File: src/rtl/mul_div_unit.sv
// Iterative multiply/divide unit with private HI/LO registers for the MIPS150 EX stage.
// Optional macro MUL_DIV_FAST_MUL_EN: MULT/MULTU take a single-cycle combinational path.
module mul_div_unit #(
  parameter int WIDTH = 32,
  parameter int CNT_W = $clog2(WIDTH + 1)
) (
  input  logic             clk,
  input  logic             rst,
  input  logic             start,
  input  logic [2:0]       op,
  input  logic [WIDTH-1:0] a,
  input  logic [WIDTH-1:0] b,
  output logic             busy,
  output logic             done,
  output logic [WIDTH-1:0] hi,
  output logic [WIDTH-1:0] lo
);

  localparam logic [1:0] S_IDLE = 2'd0;
  localparam logic [1:0] S_RUN  = 2'd1;
  localparam logic [1:0] S_FIN  = 2'd2;

  logic [1:0]         r_state;
  logic [CNT_W-1:0]   r_cnt;
  logic               r_done;
  logic [WIDTH-1:0]   r_hi;
  logic [WIDTH-1:0]   r_lo;
  logic [WIDTH-1:0]   r_opA;
  logic [WIDTH-1:0]   r_opB;
  logic [2*WIDTH-1:0] r_acc;
  logic [WIDTH:0]     r_rem;
  logic               r_isDiv;
  logic               r_negQ;
  logic               r_negR;

  logic               w_signed;
  logic [WIDTH-1:0]   w_absA;
  logic [WIDTH-1:0]   w_absB;
  logic [WIDTH:0]     w_sum;
  logic [2*WIDTH-1:0] w_mulNext;
  logic [WIDTH+1:0]   w_trial;
  logic [WIDTH+1:0]   w_diff;
  logic               w_qBit;
  logic [2*WIDTH-1:0] w_prod;
  logic [2*WIDTH-1:0] w_mulRes;
  logic [WIDTH-1:0]   w_quo;
  logic [WIDTH-1:0]   w_remv;
  logic [WIDTH-1:0]   w_resHi;
  logic [WIDTH-1:0]   w_resLo;

  // Even opcodes (MULT, DIV) are the signed ones; the core works on magnitudes.
  assign w_signed = ~op[0];
  assign w_absA   = (w_signed && a[WIDTH-1]) ? -a : a;
  assign w_absB   = (w_signed && b[WIDTH-1]) ? -b : b;

  assign w_sum     = {1'b0, r_acc[2*WIDTH-1:WIDTH]} + (r_acc[0] ? {1'b0, r_opA} : '0);
  assign w_mulNext = {w_sum, r_acc[WIDTH-1:1]};

  // Restoring divide: dividend bits shift out of the low half of r_acc as quotient bits shift in.
  assign w_trial = {r_rem, r_acc[WIDTH-1]};
  assign w_diff  = w_trial - {2'b00, r_opB};
  assign w_qBit  = ~w_diff[WIDTH+1];

`ifdef MUL_DIV_FAST_MUL_EN
  assign w_prod = (2*WIDTH)'(r_opA) * (2*WIDTH)'(r_opB);
`else
  assign w_prod = r_acc;
`endif

  assign w_mulRes = r_negQ ? -w_prod : w_prod;
  assign w_quo    = r_acc[WIDTH-1:0];
  assign w_remv   = r_rem[WIDTH-1:0];
  assign w_resLo  = r_isDiv ? (r_negQ ? -w_quo : w_quo) : w_mulRes[WIDTH-1:0];
  assign w_resHi  = r_isDiv ? (r_negR ? -w_remv : w_remv) : w_mulRes[2*WIDTH-1:WIDTH];

  always_ff @(posedge clk) begin
    if (rst) begin
      r_state <= S_IDLE;
      r_cnt   <= '0;
      r_done  <= 1'b0;
      r_hi    <= '0;
      r_lo    <= '0;
    end else begin
      r_done <= 1'b0;
      case (r_state)
        S_IDLE: begin
          if (start) begin
            case (op)
              3'd0, 3'd1, 3'd2, 3'd3: begin
                r_opA   <= w_absA;
                r_opB   <= w_absB;
                r_isDiv <= op[1];
                r_negQ  <= w_signed & (a[WIDTH-1] ^ b[WIDTH-1]);
                r_negR  <= w_signed & a[WIDTH-1];
                r_acc   <= {{WIDTH{1'b0}}, (op[1] ? w_absA : w_absB)};
                r_rem   <= '0;
                r_cnt   <= CNT_W'(WIDTH);
`ifdef MUL_DIV_FAST_MUL_EN
                r_state <= op[1] ? S_RUN : S_FIN;
`else
                r_state <= S_RUN;
`endif
              end
              3'd4: begin
                r_hi   <= a;
                r_done <= 1'b1;
              end
              3'd5: begin
                r_lo   <= a;
                r_done <= 1'b1;
              end
              default: ;
            endcase
          end
        end
        S_RUN: begin
          r_cnt <= r_cnt - CNT_W'(1);
          if (r_isDiv) begin
            r_acc[WIDTH-1:0] <= {r_acc[WIDTH-2:0], w_qBit};
            r_rem            <= w_qBit ? w_diff[WIDTH:0] : w_trial[WIDTH:0];
          end else begin
            r_acc <= w_mulNext;
          end
          if (r_cnt == CNT_W'(1)) r_state <= S_FIN;
        end
        S_FIN: begin
          r_hi    <= w_resHi;
          r_lo    <= w_resLo;
          r_done  <= 1'b1;
          r_state <= S_IDLE;
        end
        default: r_state <= S_IDLE;
      endcase
    end
  end

  assign busy = (r_state != S_IDLE);
  assign done = r_done;
  assign hi   = r_hi;
  assign lo   = r_lo;

endmodule

File: config.mk
export PLATFORM = asap7
export DESIGN_NAME = mul_div_unit
export DESIGN_NICKNAME = d
export VERILOG_FILES = /design/src/rtl/mul_div_unit.sv
export SDC_FILE = /design/constraint.sdc
export NUM_CORES = 1
export LEC_CHECK = 0
export BUFFER_PORTS_ARGS = -buffer_cell BUFx2_ASAP7_75t_R
export CAP_MARGIN = 20
export CORE_ASPECT_RATIO = 1.25
export CORE_MARGIN = 1.2
export CORE_UTILIZATION = 43
export CORNER = BC
export DETAILED_ROUTE_END_ITERATION = 7
export PLACE_DENSITY = 0.71
export SYNTH_ARGS = -nofsm -noshare
export SYNTH_HDL_FRONTEND = slang
export SYNTH_SLANG_ARGS = --single-unit
File: constraint.sdc
# times in ps, capacitances in fF
create_clock -name clk -period 957 [get_ports clk]
set_clock_uncertainty 5 [all_clocks]
set_input_delay 191.4 -clock clk [delete_from_list [all_inputs] [get_ports clk]]
set_output_delay 191.4 -clock clk [all_outputs]
set_load 10 [all_outputs]
# Word-level counts from Yosys, hierarchy flattened
# Index checks and enable logic that the tools add are counted.
# word_totals
regBits,237
output_inout_bits,66
# op_classes
n_addsub,8
eq_ne,15
n_mux,35
n_bitwise,6
n_reduce_logical,17
# op_table
operator,count
$mux 32,14
$mux 64,3
$mux 33,4
$neg 32->32,4
$pmux 32 s2,2
$pmux 64 s2,1
$pmux 33 s2,1
$neg 64->64,1
$sub 34x32->34,1
$add 32x32->33,1
$mux 6,2
$pmux 6 s2,1
$reduce_and 3->1,4
$reduce_and 5->1,2
$ne 2x2->1 const B,4
$reduce_and 4->1,2
$eq 3x2->1 const B,2
$eq 3x3->1 const B,2
$eq 6x1->1 const B,1
$mux 2,3
$ne 2x1->1 const B,3
$reduce_bool 2->1,3
$sub 6x1->6 const B,1
$pmux 2 s2,1
other kinds (13),18

# Logic depth before layout (Yosys ltp)
# Gate-level depths: netlist of the first run.
# logic_depth
word_depth,7
mapped_depth,18
mapped_depth_nobuf,13

# Least setup slack after synthesis of the first run
# OpenSTA, ideal clock, no wires.
# synth_path
path_kind,input -> register
startpoint,input a[0]
endpoint,register r_acc[30]
arrival_ps,437.7
required_time_ps,937.7
slack_ps,500.0
stages,10
n_path_buf,0
path_cell_list,OR5x1 -> OR3x1 -> OR4x1 -> OR5x1 -> OA21x2 -> AO21x1 -> XOR2x2 -> NAND2x1 -> OA211x2 -> AOI211x1
# synth_via
elab_chain_cells,6
# synth_rtl
item,line,rtl
"start, declared",11,"input logic [WIDTH-1:0] a,"
$neg 32->32,53,assign w_absA = (w_signed && a[WIDTH-1]) ? -a : a;
$mux 32,53,
$mux 32,95,"r_acc <= {{WIDTH{1'b0}}, (op[1] ? w_absA : w_absB)};"
$mux 64,88,case (op)
$mux 64,87,if (start) begin
$pmux 64 s2,85,case (r_state)
"end signal, assigned",95,
"end signal, assigned by index",119,"r_acc[WIDTH-1:0] <= {r_acc[WIDTH-2:0], w_qBit};"
"end signal, assigned",122,r_acc <= w_mulNext;
"end, declared",30,logic [2*WIDTH-1:0] r_acc;
# Every way passes these cells. The select of a mux whose other input is x is not followed.
# A chain may end at the register's enable or synchronous reset.

# Worst setup path in the final report of the first run
# layout_path
startpoint,input op[1]
endpoint,"register r_hi[26], in the netlist hi[26]"
# layout_via
elab_chain_cells,3
# layout_rtl
item,line,rtl
"start, declared",10,"input logic [2:0] op,"
$eq 3x3->1,88,
$ne 2x1->1 (no line),n/a,
$reduce_and 3->1 (no line),n/a,
"end signal, assigned",127,r_hi <= w_resHi;
"end, declared",26,logic [WIDTH-1:0] r_hi;
# Every way passes these cells.

==> tab_implementation.tex, run 1 <==
\begin{tabular}{lr}
\hline
Metric & Value \\
\hline
\multicolumn{2}{l}{\textbf{Setup path}} \\
Critical Path Source & op[1] \\
R2R depth & 12 \\
Reg2Reg Setup Slack & 495 ps \\
Arr. time, crit path & between 500 and 600 ps \\
Cell chain of the critical path & BUFx2 -> INVx1 -> AND3x1 -> NAND2x1 -> AO21x1 -> NOR2x1 -> OA21x2 -> AO32x1 \\
Endpoint of the worst register-to-register path & r\_rem[2] \\
End of the critical path & hi[26] \\
Max FO, Critical Path & 61 \\
Launch point of the worst reg-to-reg path & r\_rem[0] \\
Data required time of the critical path & 1014 ps \\
Slowest cell delay on critical path & 88 ps \\
Type of element launching the critical path & input pin \\
Critical Path Sink Type & flop \\
CP max-delay cell & AO21x1 \\
Category of the critical setup timing path & in2reg \\
\multicolumn{2}{l}{\textbf{STA}} \\
\# setup viols final & 0 \\
Relative slew slack & 22.1\% \\
RSZ-0062 raised after global routing & false \\
Time the worst path needs with I/O delays and setup & between 500 and 600 ps \\
Maximum achievable frequency & 1.96 GHz \\
Actual slew at the worst max-slew pin & 249 ps \\
Sum Neg Setup Slack & 0 ps \\
Final hold vios & 0 \\
Max-slew violation count & 0 \\
Post-route setup slack & around 450 ps \\
Final period util & 53.4\% \\
\multicolumn{2}{l}{\textbf{CTS}} \\
CTS tree & built \\
Clock tree sinks & 237 \\
Root buf cell & BUFx8 \\
Skew-Pair Late Insertion Delay & between 60 and 70 ps \\
Clock slew at the register clock pins of the worst setup and hold paths & about 15 ps \\
Max H-tree Level & 1 \\
Number of buffers inserted during clock tree synthesis & 15 \\
Max Root-Sink Buffers & 3 \\
Buffer count from post-CTS setup fixing & 0 \\
CTS resizes & 0 \\
Count of hold buffers inserted by post-cts repair & 0 \\
\multicolumn{2}{l}{\textbf{Synthesis}} \\
Number of storage elements in the synthesis netlist & 237 \\
Area contributors post-synth & DFFHQNx1 (24\%), XNOR2x2 (11\%), AO21x1 (8.4\%) \\
Most instantiated flip-flop cell in the synthesis netlist & DFFHQNx1 \\
Share of the synthesized area in the top cell type & 23.6\% \\
Unique cell type count in the Yosys netlist & 43 \\
Mapped Cells & 2442 \\
Sequential element share of the synthesized area & 23.6\% \\
Most used standard cells in the synthesized netlist & AO21x1 (283), DFFHQNx1 (237), XNOR2x2 (203) \\
Most instantiated library cell after synthesis & AO21x1 \\
Post-synthesis average cell area & 0.120 µm² \\
Summed instance area of the synthesized netlist & 293 µm² \\
Fraction of synthesis flops using an asynchronous set or reset pin & 0\% \\
Yosys warns & 1 \\
Post-synth net total & between 2000 and 3000 \\
Cell type contributing the most total cell area after synthesis & DFFHQNx1 \\
\multicolumn{2}{l}{\textbf{Route}} \\
Avg WL per Cell & roughly 3 µm \\
Post-detailed-route via-to-cell ratio & roughly 8.8 \\
Detailed router's first-iteration violation count & 528 \\
M3 Wirelength & 4060 µm \\
Routed WL & just over 8000 µm \\
Wl on M2 & 2780 µm \\
Iteration count of the initial detailed-routing pass & 6 \\
DR WL M4 & about 900 µm \\
Remaining routing DRC violations & 0 \\
Remaining number of nets flagged by the antenna check after routing & 0 \\
Routed via count & 23300 \\
\multicolumn{2}{l}{\textbf{Placement}} \\
Routability-driven placement congestion ratio & 0.632 \\
HPWL after detailed placement & just over 6000 µm \\
Count of input and output buffers & 135 \\
Worst slack, placed & 387 ps \\
Total placed instance area & 297 µm² \\
Cell total after placement & about 2600 \\
\multicolumn{2}{l}{\textbf{Layout}} \\
Area added between synthesis and finish & 3.06\% \\
Nets & 2491 \\
Count of antenna diodes in the layout & 0 \\
Fraction of layout instances using a drive strength above 1 & a little over 40\% \\
Finished Cell Area & 302 µm² \\
Final core occ & 45.0\% \\
Cell Count, Final, Fillers Out & 2640 \\
\multicolumn{2}{l}{\textbf{Min path}} \\
Startpoint of the lowest-slack hold path & lo[20] \\
Path type of the worst min-delay path & reg2reg \\
\multicolumn{2}{l}{\textbf{Global route}} \\
Via count of the first global-routing pass & 20000 \\
First-pass GRT wire length & 11800 µm \\
Gr usage total & 11.4\% \\
Pin count of the biggest net entering global routing & 74 \\
Overflow left after global routing & 0 \\
\multicolumn{2}{l}{\textbf{Die}} \\
Starting density of the core & 43.6\% \\
Die boundary width & between 20 and 30 µm \\
Floorplan Core Area & 672 µm² \\
Die ar. & 814 µm² \\
I/O pin total & 136 \\
Die span in y & 31.6 µm \\
Row Count & 107 \\
\multicolumn{2}{l}{\textbf{Job}} \\
Count of maximum capacitance violations & 0 \\
\multicolumn{2}{l}{\textbf{Run status}} \\
Result of the run & completed \\
\multicolumn{2}{l}{\textbf{Power}} \\
Static Leak & 0.213 µW \\
Max rail drop VDD & between 2 and 2.5 mV \\
PwrDens & roughly 6700 nW/µm² \\
\hline
\end{tabular}
[worst min path at each step]
stage,endpoint,slack [ps],cells after the start
after floorplan,hi[31],34,1
after global placement,lo[31],36,1
after detailed placement,lo[20],35,1
after CTS,lo[20],36,1
after global routing,lo[31],37,1
final,lo[20],36,1
[sequential cells by signal, summed over array words and instances (netlist names)]
signal and flops:
hi 32, r_rem 33, r_cnt 6, r_acc 64, r_state 2, r_negR 1
r_opA 32, done 1, r_isDiv 1, r_opB 32, r_negQ 1, lo 32
[layout by cell type, fill, tap and decap left out, types with 7 or more instances in the layout]
cell,Yosys,routed
BUFx16f,0,12
OAI21x1,32,32
AOI211x1,19,19
OA21x2,151,151
NOR2x1,91,91
AND3x1,101,101
BUFx3,10,11
NAND2x1,111,110
AND2x2,187,187
AOI21x1,52,52
MAJx2,35,35
XNOR2x2,203,203
OR3x1,90,90
OR5x1,7,7
OR4x1,16,15
OA211x2,121,121
DFFHQNx1,237,235
OR2x2,56,56
INVx1,177,175
AO221x1,26,26
BUFx2,172,138
NAND3x1,24,24
AND5x1,20,20
AO32x1,41,41
AO21x1,283,283
XOR2x2,57,57
AND4x1,44,44
OAI22x1,37,37
AO22x1,9,9
[area by class of cell]
type / instances / area, µm²
Fill cell: 3304 / 370
Multi-Input combinational cell: 1837 / 202
Sequential cell: 237 / 69.1
Timing Repair Buffer: 147 / 11.0
Inverter: 181 / 8.02
Tap cell: 214 / 6.24
Clock buffer: 23 / 5.64
Clock inverter: 1 / 0.0729
[where the power goes]
part / leakage [µW] / switching (µW) / total (µW) / internal (µW)
registers: 0.0371 / 167 / 658 / 492
logic: 0.171 / 456 / 1060 / 602
clock network: 0.00555 / 141 / 304 / 164
total: 0.213 / 763 / 2020 / 1260
[through the flow]
step	hold WS [ps]	power [µW]
after floorplan	34.0	1610
after global placement	35.7	1700
after detailed placement	35.5	1710
after CTS	36.3	2010
after global routing	37.0	2060
final	35.7	2020
[worst max-delay path, delay by kind of cell]
kind,cells,cell delay (ps)
buf+inv,2,121
simple gates,3,85
compound gates,3,133
[metal layers]
metal / global-route usage (%) / vias up / share of wire [%]
M7: 0 / - / 0
M6: 0 / 0 / 0
M5: 3.10 / 0 / 4.2
M4: 2.52 / 210 / 11
M3: 24.5 / 1666 / 50
M2: 24.9 / 12900 / 34
M1: - / 8488 / -
[kinds of logic after synthesis]
logic type / Yosys count / synth area share, %
AO/OA/AOI/OAI: 785 / 29.1
buffers and inverters: 368 / 7.54
XOR/XNOR: 264 / 14.4
adder cells (fa/ha/maj): 37 / 1.70
AND/OR/NAND/NOR: 751 / 23.7
flip-flops: 237 / 23.6
Note: power is estimated with default switching activity, not from simulation.
==> run 2: changes to the inputs <==
==> constraint.sdc (replaced) <==
# times in ps, capacitances in fF
create_clock -name clk -period 480 [get_ports clk]
set_clock_uncertainty 5 [all_clocks]
set_input_delay 96 -clock clk [delete_from_list [all_inputs] [get_ports clk]]
set_output_delay 96 -clock clk [all_outputs]
set_load 10 [all_outputs]
==> tab_implementation.tex, run 2 (synthesis results as in run 1) <==
\begin{tabular}{lr}
\hline
Metric & Value \\
\hline
\multicolumn{2}{l}{\textbf{CTS}} \\
Count of hold buffers inserted by post-cts repair & 0 \\
Max Root-Sink Buffers & 3 \\
Buffer count from post-CTS setup fixing & 0 \\
Number of buffers inserted during clock tree synthesis & 15 \\
CTS resizes & 0 \\
Max H-tree Level & 1 \\
Clock slew at the register clock pins of the worst setup and hold paths & 15 ps \\
CTS tree & built \\
Skew-Pair Late Insertion Delay & 66 ps \\
Clock tree sinks & 237 \\
Root buf cell & BUFx8 \\
\multicolumn{2}{l}{\textbf{STA}} \\
Final hold vios & 0 \\
Maximum achievable frequency & between 2 and 3 GHz \\
Relative slew slack & 44.6\% \\
RSZ-0062 raised after global routing & false \\
Actual slew at the worst max-slew pin & 177 ps \\
\# setup viols final & 0 \\
Post-route worst hold slack & 36.6 ps \\
Time the worst path needs with I/O delays and setup & 398 ps \\
Max-slew violation count & 0 \\
Sum Neg Setup Slack & 0 ps \\
Final period util & between 80\% and 90\% \\
\multicolumn{2}{l}{\textbf{Layout}} \\
Registers with the highest flip-flop counts & r\_acc (64), r\_rem (33) \\
Most used cells in the layout excluding fill and tap cells & AO21x1 (283), DFFHQNx1 (235), XNOR2x2 (203) \\
Area taken by flip-flops and latches & 69.1 µm² \\
Number of flip-flops under the largest register name & 64 \\
Area added between synthesis and finish & 4.09\% \\
Multi-input combinational cell area & slightly above 200 µm² \\
Filler instances & 3309 \\
Nets & 2513 \\
Count of antenna diodes in the layout & 0 \\
Fraction of layout instances using a drive strength above 1 & 41.9\% \\
Register with the most flip-flops & r\_acc \\
Commonest non-fill, non-tap cell in the layout & AO21x1 \\
Final core occ & 45.4\% \\
\multicolumn{2}{l}{\textbf{Route}} \\
Routed via count & $\sim$23000 \\
Detailed router's first-iteration violation count & 627 \\
Iteration count of the initial detailed-routing pass & 5 \\
Avg WL per Cell & 3.08 µm \\
Routed WL & 8200 µm \\
Post-detailed-route via-to-cell ratio & between 8 and 9 \\
Remaining routing DRC violations & 0 \\
Remaining number of nets flagged by the antenna check after routing & 0 \\
\multicolumn{2}{l}{\textbf{Min path}} \\
Endpoint, Worst Hold & lo[30] \\
Startpoint of the lowest-slack hold path & lo[30] \\
Min-Delay Path Depth & 1 \\
Path type of the worst min-delay path & reg2reg \\
\multicolumn{2}{l}{\textbf{Power}} \\
Fraction of power consumed by sequential logic & 32.0\% \\
Switching portion of total power & 37.4\% \\
Max rail drop VDD & roughly 3.8 mV \\
Combinational share of power & 51.5\% \\
Power share of the clock group & 16.5\% \\
PwrDens & 13400 nW/µm² \\
Static Leak & 0.217 µW \\
Net switching power & 1530 µW \\
Int Power & 2560 µW \\
\multicolumn{2}{l}{\textbf{Setup path}} \\
Endpoint of the worst register-to-register path & r\_rem[0] \\
Arr. time, crit path & 445 ps \\
R2R depth & 12 \\
Launch point of the worst reg-to-reg path & r\_rem[0] \\
Data required time of the critical path & approximately 530 ps \\
Type of element launching the critical path & flop \\
Critical Path Sink Type & flop \\
Reg2Reg Setup Slack & 82 ps \\
Max FO, Critical Path & 23 \\
Category of the critical setup timing path & reg2reg \\
\multicolumn{2}{l}{\textbf{Die}} \\
I/O pin total & approximately 140 \\
Die ar. & $\sim$810 µm² \\
Starting density of the core & 43.6\% \\
Die span in y & 31.6 µm \\
Die boundary width & 25.8 µm \\
Row Count & 107 \\
Floorplan Core Area & 672 µm² \\
\multicolumn{2}{l}{\textbf{Global route}} \\
First-pass GRT wire length & 11900 µm \\
Pin count of the biggest net entering global routing & between 60 and 70 \\
Overflow left after global routing & 0 \\
Via count of the first global-routing pass & 20400 \\
Gr usage total & 11.6\% \\
\multicolumn{2}{l}{\textbf{Placement}} \\
Count of input and output buffers & approximately 140 \\
HPWL after detailed placement & $\sim$6400 µm \\
Routability-driven placement congestion ratio & 0.645 \\
\multicolumn{2}{l}{\textbf{Run status}} \\
Result of the run & completed \\
\multicolumn{2}{l}{\textbf{Job}} \\
Count of maximum capacitance violations & 0 \\
\hline
\end{tabular}
## run 2: how the worst max path moves through the flow
stage                     startpoint         to
after floorplan             r_acc[0]  r_acc[61]
after global placement          a[0]  r_acc[30]
after detailed placement        a[0]  r_acc[30]
after CTS                   r_rem[0]  r_rem[10]
after global routing        r_rem[0]  r_rem[10]
final                       r_rem[0]   r_rem[0]
## run 2: layout make-up
| class | instances | share of cell area [%] |
|---|---|---|
| Inverter | 181 | 2.63 |
| Clock inverter | 2 | 0.0668 |
| Clock buffer | 23 | 2.13 |
| Tap cell | 214 | 2.04 |
| Sequential cell | 237 | 22.6 |
| Multi-Input combinational cell | 1837 | 66.2 |
| Timing Repair Buffer | 169 | 4.28 |
## run 2: per-stage QoR
step	instance area, µm²	total power (µW)	cells	setup WS [ps]
final	305	4080	2663	82.5
after global routing	305	4180	2663	73.9
after CTS	305	4060	2663	85.2
after detailed placement	299	3400	2638	76.3
after global placement	299	3390	2637	77.0
after floorplan	293	3210	2442	25.3
## run 2: worst max-delay path, stage by stage (launching register included)
cell      delay [ps]
DFFHQNx1          68
FAx1              34
INVx1             11
OA21x2            17
AOI211x1          11
OA31x2            28
OA211x2           30
OA211x2           24
OR4x2             62
BUFx3             37
AND2x2            20
XNOR2x2           19
OAI22x1           10
## run 2: power groups by stage
stage	clock, µW	sequential [µW]	combinational, µW
CTS	677	1300	2090
global route	696	1320	2160
floorplan	0	1120	2090
detailed placement	0	1330	2080
global placement	0	1320	2060
finish	675	1310	2100
## run 2: metal layers
| metal | wire length, µm | part of all wire [%] | up-vias | global-route usage, % |
|---|---|---|---|---|
| M7 | 0 | 0 | - | 0 |
| M5 | 386 | 4.7 | 0 | 3.42 |
| M6 | 0 | 0 | 0 | 0 |
| M2 | 2800 | 34 | 12900 | 25.6 |
| M3 | 4100 | 50 | 1746 | 24.8 |
| M1 | - | - | 8534 | - |
| M4 | 918 | 11 | 220 | 2.07 |
==> run 3: changes to the inputs <==
--- a/config.mk
+++ b/config.mk
@@ -5,6 +5,7 @@
 export SDC_FILE = /design/constraint.sdc
 export NUM_CORES = 1
 export LEC_CHECK = 0
+export ABC_AREA = 1
 export BUFFER_PORTS_ARGS = -buffer_cell BUFx2_ASAP7_75t_R
 export CAP_MARGIN = 20
 export CORE_ASPECT_RATIO = 1.25
==> constraint.sdc (replaced) <==
# times in ps, capacitances in fF
create_clock -name clk -period 420 [get_ports clk]
set_clock_uncertainty 5 [all_clocks]
set_input_delay 84 -clock clk [delete_from_list [all_inputs] [get_ports clk]]
set_output_delay 84 -clock clk [all_outputs]
set_load 10 [all_outputs]
==> tab_implementation.tex, run 3 <==
\begin{tabular}{lr}
\hline
Metric & Value \\
\hline
\multicolumn{2}{l}{\textbf{Power}} \\
Combinational share of power & 50.2\% \\
Net switching power & $\sim$1700 µW \\
Max rail drop VDD & 4.38 mV \\
Static Leak & 0.223 µW \\
Total power & 3970 µW \\
Power share of the clock group & 17.1\% \\
PwrDens & between 10000 and 15000 nW/µm² \\
Int Power & about 2300 µW \\
Switching portion of total power & between 40\% and 50\% \\
Fraction of power consumed by sequential logic & 32.7\% \\
\multicolumn{2}{l}{\textbf{STA}} \\
Sum Neg Setup Slack & 0 ps \\
Relative slew slack & about a fifth \\
RSZ-0062 raised after global routing & false \\
Final period util & 89.7\% \\
Max-slew violation count & 0 \\
\# setup viols final & 0 \\
Time the worst path needs with I/O delays and setup & 377 ps \\
Final hold vios & 0 \\
Actual slew at the worst max-slew pin & 254 ps \\
Maximum achievable frequency & 2.65 GHz \\
\multicolumn{2}{l}{\textbf{Setup path}} \\
R2R depth & 14 \\
Endpoint of the worst register-to-register path & r\_rem[12] \\
Max FO, Critical Path & 21 \\
Arr. time, crit path & 427 ps \\
Data required time of the critical path & 470 ps \\
Reg2Reg Setup Slack & 43 ps \\
Category of the critical setup timing path & reg2reg \\
Critical Path Sink Type & flop \\
Type of element launching the critical path & flop \\
Launch point of the worst reg-to-reg path & r\_acc[31] \\
\multicolumn{2}{l}{\textbf{CTS}} \\
Buffer count from post-CTS setup fixing & 0 \\
CTS resizes & 0 \\
Clock slew at the register clock pins of the worst setup and hold paths & 13 ps \\
Count of hold buffers inserted by post-cts repair & 0 \\
Max H-tree Level & 1 \\
Root buf cell & BUFx8 \\
Skew-Pair Late Insertion Delay & 69 ps \\
Max Root-Sink Buffers & 3 \\
CTS tree & built \\
Number of buffers inserted during clock tree synthesis & 15 \\
Clock tree sinks & roughly 240 \\
\multicolumn{2}{l}{\textbf{Layout}} \\
Filler instances & 3958 \\
Commonest non-fill, non-tap cell in the layout & INVx1 \\
Number of flip-flops under the largest register name & 64 \\
Multi-input combinational cell area & roughly 230 µm² \\
Area added between synthesis and finish & 4.16\% \\
Count of antenna diodes in the layout & 0 \\
Area taken by flip-flops and latches & 69.1 µm² \\
Fraction of layout instances using a drive strength above 1 & 25.5\% \\
Registers with the highest flip-flop counts & r\_acc (64), r\_rem (33) \\
Most used cells in the layout excluding fill and tap cells & INVx1 (408), NAND2x1 (289), NOR2x1 (275) \\
Register with the most flip-flops & r\_acc \\
Nets & around 3000 \\
\multicolumn{2}{l}{\textbf{Global route}} \\
Pin count of the biggest net entering global routing & 64 \\
First-pass GRT wire length & between 10000 and 15000 µm \\
Gr usage total & between 10\% and 20\% \\
Via count of the first global-routing pass & 22400 \\
Overflow left after global routing & 0 \\
\multicolumn{2}{l}{\textbf{Route}} \\
Avg WL per Cell & 2.89 µm \\
Post-detailed-route via-to-cell ratio & 7.96 \\
M3 Wirelength & around 4800 µm \\
Routed via count & 25400 \\
Routed WL & approximately 9000 µm \\
Iteration count of the initial detailed-routing pass & 4 \\
DR WL M4 & 927 µm \\
Wl on M2 & between 3000 and 4000 µm \\
Remaining number of nets flagged by the antenna check after routing & 0 \\
Remaining routing DRC violations & 0 \\
Detailed router's first-iteration violation count & between 400 and 500 \\
\multicolumn{2}{l}{\textbf{Synthesis}} \\
Share of the synthesized area in the top cell type & 21.2\% \\
Sequential element share of the synthesized area & 21.2\% \\
Yosys warns & 1 \\
Unique cell type count in the Yosys netlist & 47 \\
Cell type contributing the most total cell area after synthesis & DFFHQNx1 \\
Post-synthesis average cell area & 0.112 µm² \\
Post-synth net total & 2991 \\
Area contributors post-synth & DFFHQNx1 (21\%), AOI21x1 (8.7\%), OAI21x1 (8.5\%) \\
Summed instance area of the synthesized netlist & 325 µm² \\
Number of storage elements in the synthesis netlist & 237 \\
Most instantiated library cell after synthesis & INVx1 \\
Most used standard cells in the synthesized netlist & INVx1 (409), NAND2x1 (289), NOR2x1 (276) \\
Most instantiated flip-flop cell in the synthesis netlist & DFFHQNx1 \\
Mapped Cells & approximately 2900 \\
Fraction of synthesis flops using an asynchronous set or reset pin & 0\% \\
\multicolumn{2}{l}{\textbf{Min path}} \\
Path type of the worst min-delay path & in2reg \\
Min-Delay Path Depth & 2 \\
Startpoint of the lowest-slack hold path & a[0] \\
Endpoint, Worst Hold & r\_opA[0] \\
\multicolumn{2}{l}{\textbf{Job}} \\
Count of maximum capacitance violations & 0 \\
\multicolumn{2}{l}{\textbf{Die}} \\
Die span in y & 33.2 µm \\
I/O pin total & around 140 \\
Starting density of the core & 43.5\% \\
Die boundary width & 27.0 µm \\
Die ar. & 896 µm² \\
Row Count & 113 \\
Floorplan Core Area & between 700 and 800 µm² \\
\multicolumn{2}{l}{\textbf{Run status}} \\
Result of the run & completed \\
\multicolumn{2}{l}{\textbf{Placement}} \\
Count of input and output buffers & 135 \\
HPWL after detailed placement & roughly 7600 µm \\
Routability-driven placement congestion ratio & 0.628 \\
\hline
\end{tabular}
## run 3: final cells by class
class	count	area share, %
Multi-Input combinational cell	2120	66.8
Sequential cell	237	20.4
Inverter	416	5.41
Timing Repair Buffer	169	3.85
Tap cell	226	1.94
Clock buffer	22	1.51
Clock inverter	3	0.116
## run 3: power groups by stage
stage               Clock (µW)  Sequential (µW)  Combinational [µW]
finish                     677             1300                1990
global route               700             1300                2060
CTS                        675             1290                1970
detailed placement           0             1320                1970
global placement             0             1320                1960
floorplan                    0             1250                1800
## run 3: worst max path at each step
stage	endpoint	cells past startpoint	start
4_1_cts	r_rem[20]	14	r_acc[31]
5_1_grt	r_rem[10]	14	r_acc[31]
6_report	r_rem[12]	14	r_acc[31]
2_1_floorplan	r_rem[3]	15	r_acc[31]
3_3_place_gp	r_rem[7]	14	r_acc[31]
3_5_place_dp	r_rem[20]	14	r_acc[31]
## run 3: worst max-delay path, stage by stage (launching register included)
cell and delay (ps):
DFFHQNx1 49, INVx1 27, NOR2x1 20, FAx1 33, INVx1 14, NOR2x1 11, OAI21x1 11, OAI21x1 21
AOI21x1 20, OAI21x1 22, OAI21x1 13, NAND2x2 32, INVx3 44, NAND2x1 18, AO21x2 18
## run 3: per-layer routing
metal | GRT usage (%) | part of all wire (%) | vias to the layer above
M7 | 0 | 0 | -
M6 | 0 | 0 | 0
M5 | 2.97 | 3.7 | 0
M4 | 2.13 | 10 | 167
M3 | 26.2 | 52 | 1590
M2 | 26.6 | 35 | 14000
M1 | - | - | 9672
## run 3: per-stage QoR
step / setup WS (ps) / instances / utilization [%] / cell area [µm²] / hold slack, ps
CTS: 47.4 / 3193 / 45.3 / 339 / 31.1
global route: 28.2 / 3193 / 45.3 / 339 / 31.1
floorplan: 107 / 2919 / - / 325 / 31.0
detailed placement: 43.4 / 3168 / 44.6 / 334 / 35.7
finish: 43.3 / 3193 / 45.3 / 339 / 35.4
global placement: 49.5 / 3168 / 44.6 / 334 / 36.1
## run 3: cells by family after synthesis
family / share of synthesized area (%)
compound gates: 34.8
xor+xnor: 7.31
fa+ha+maj: 0.206
buf+inv: 9.24
flops: 21.2
simple gates: 27.2
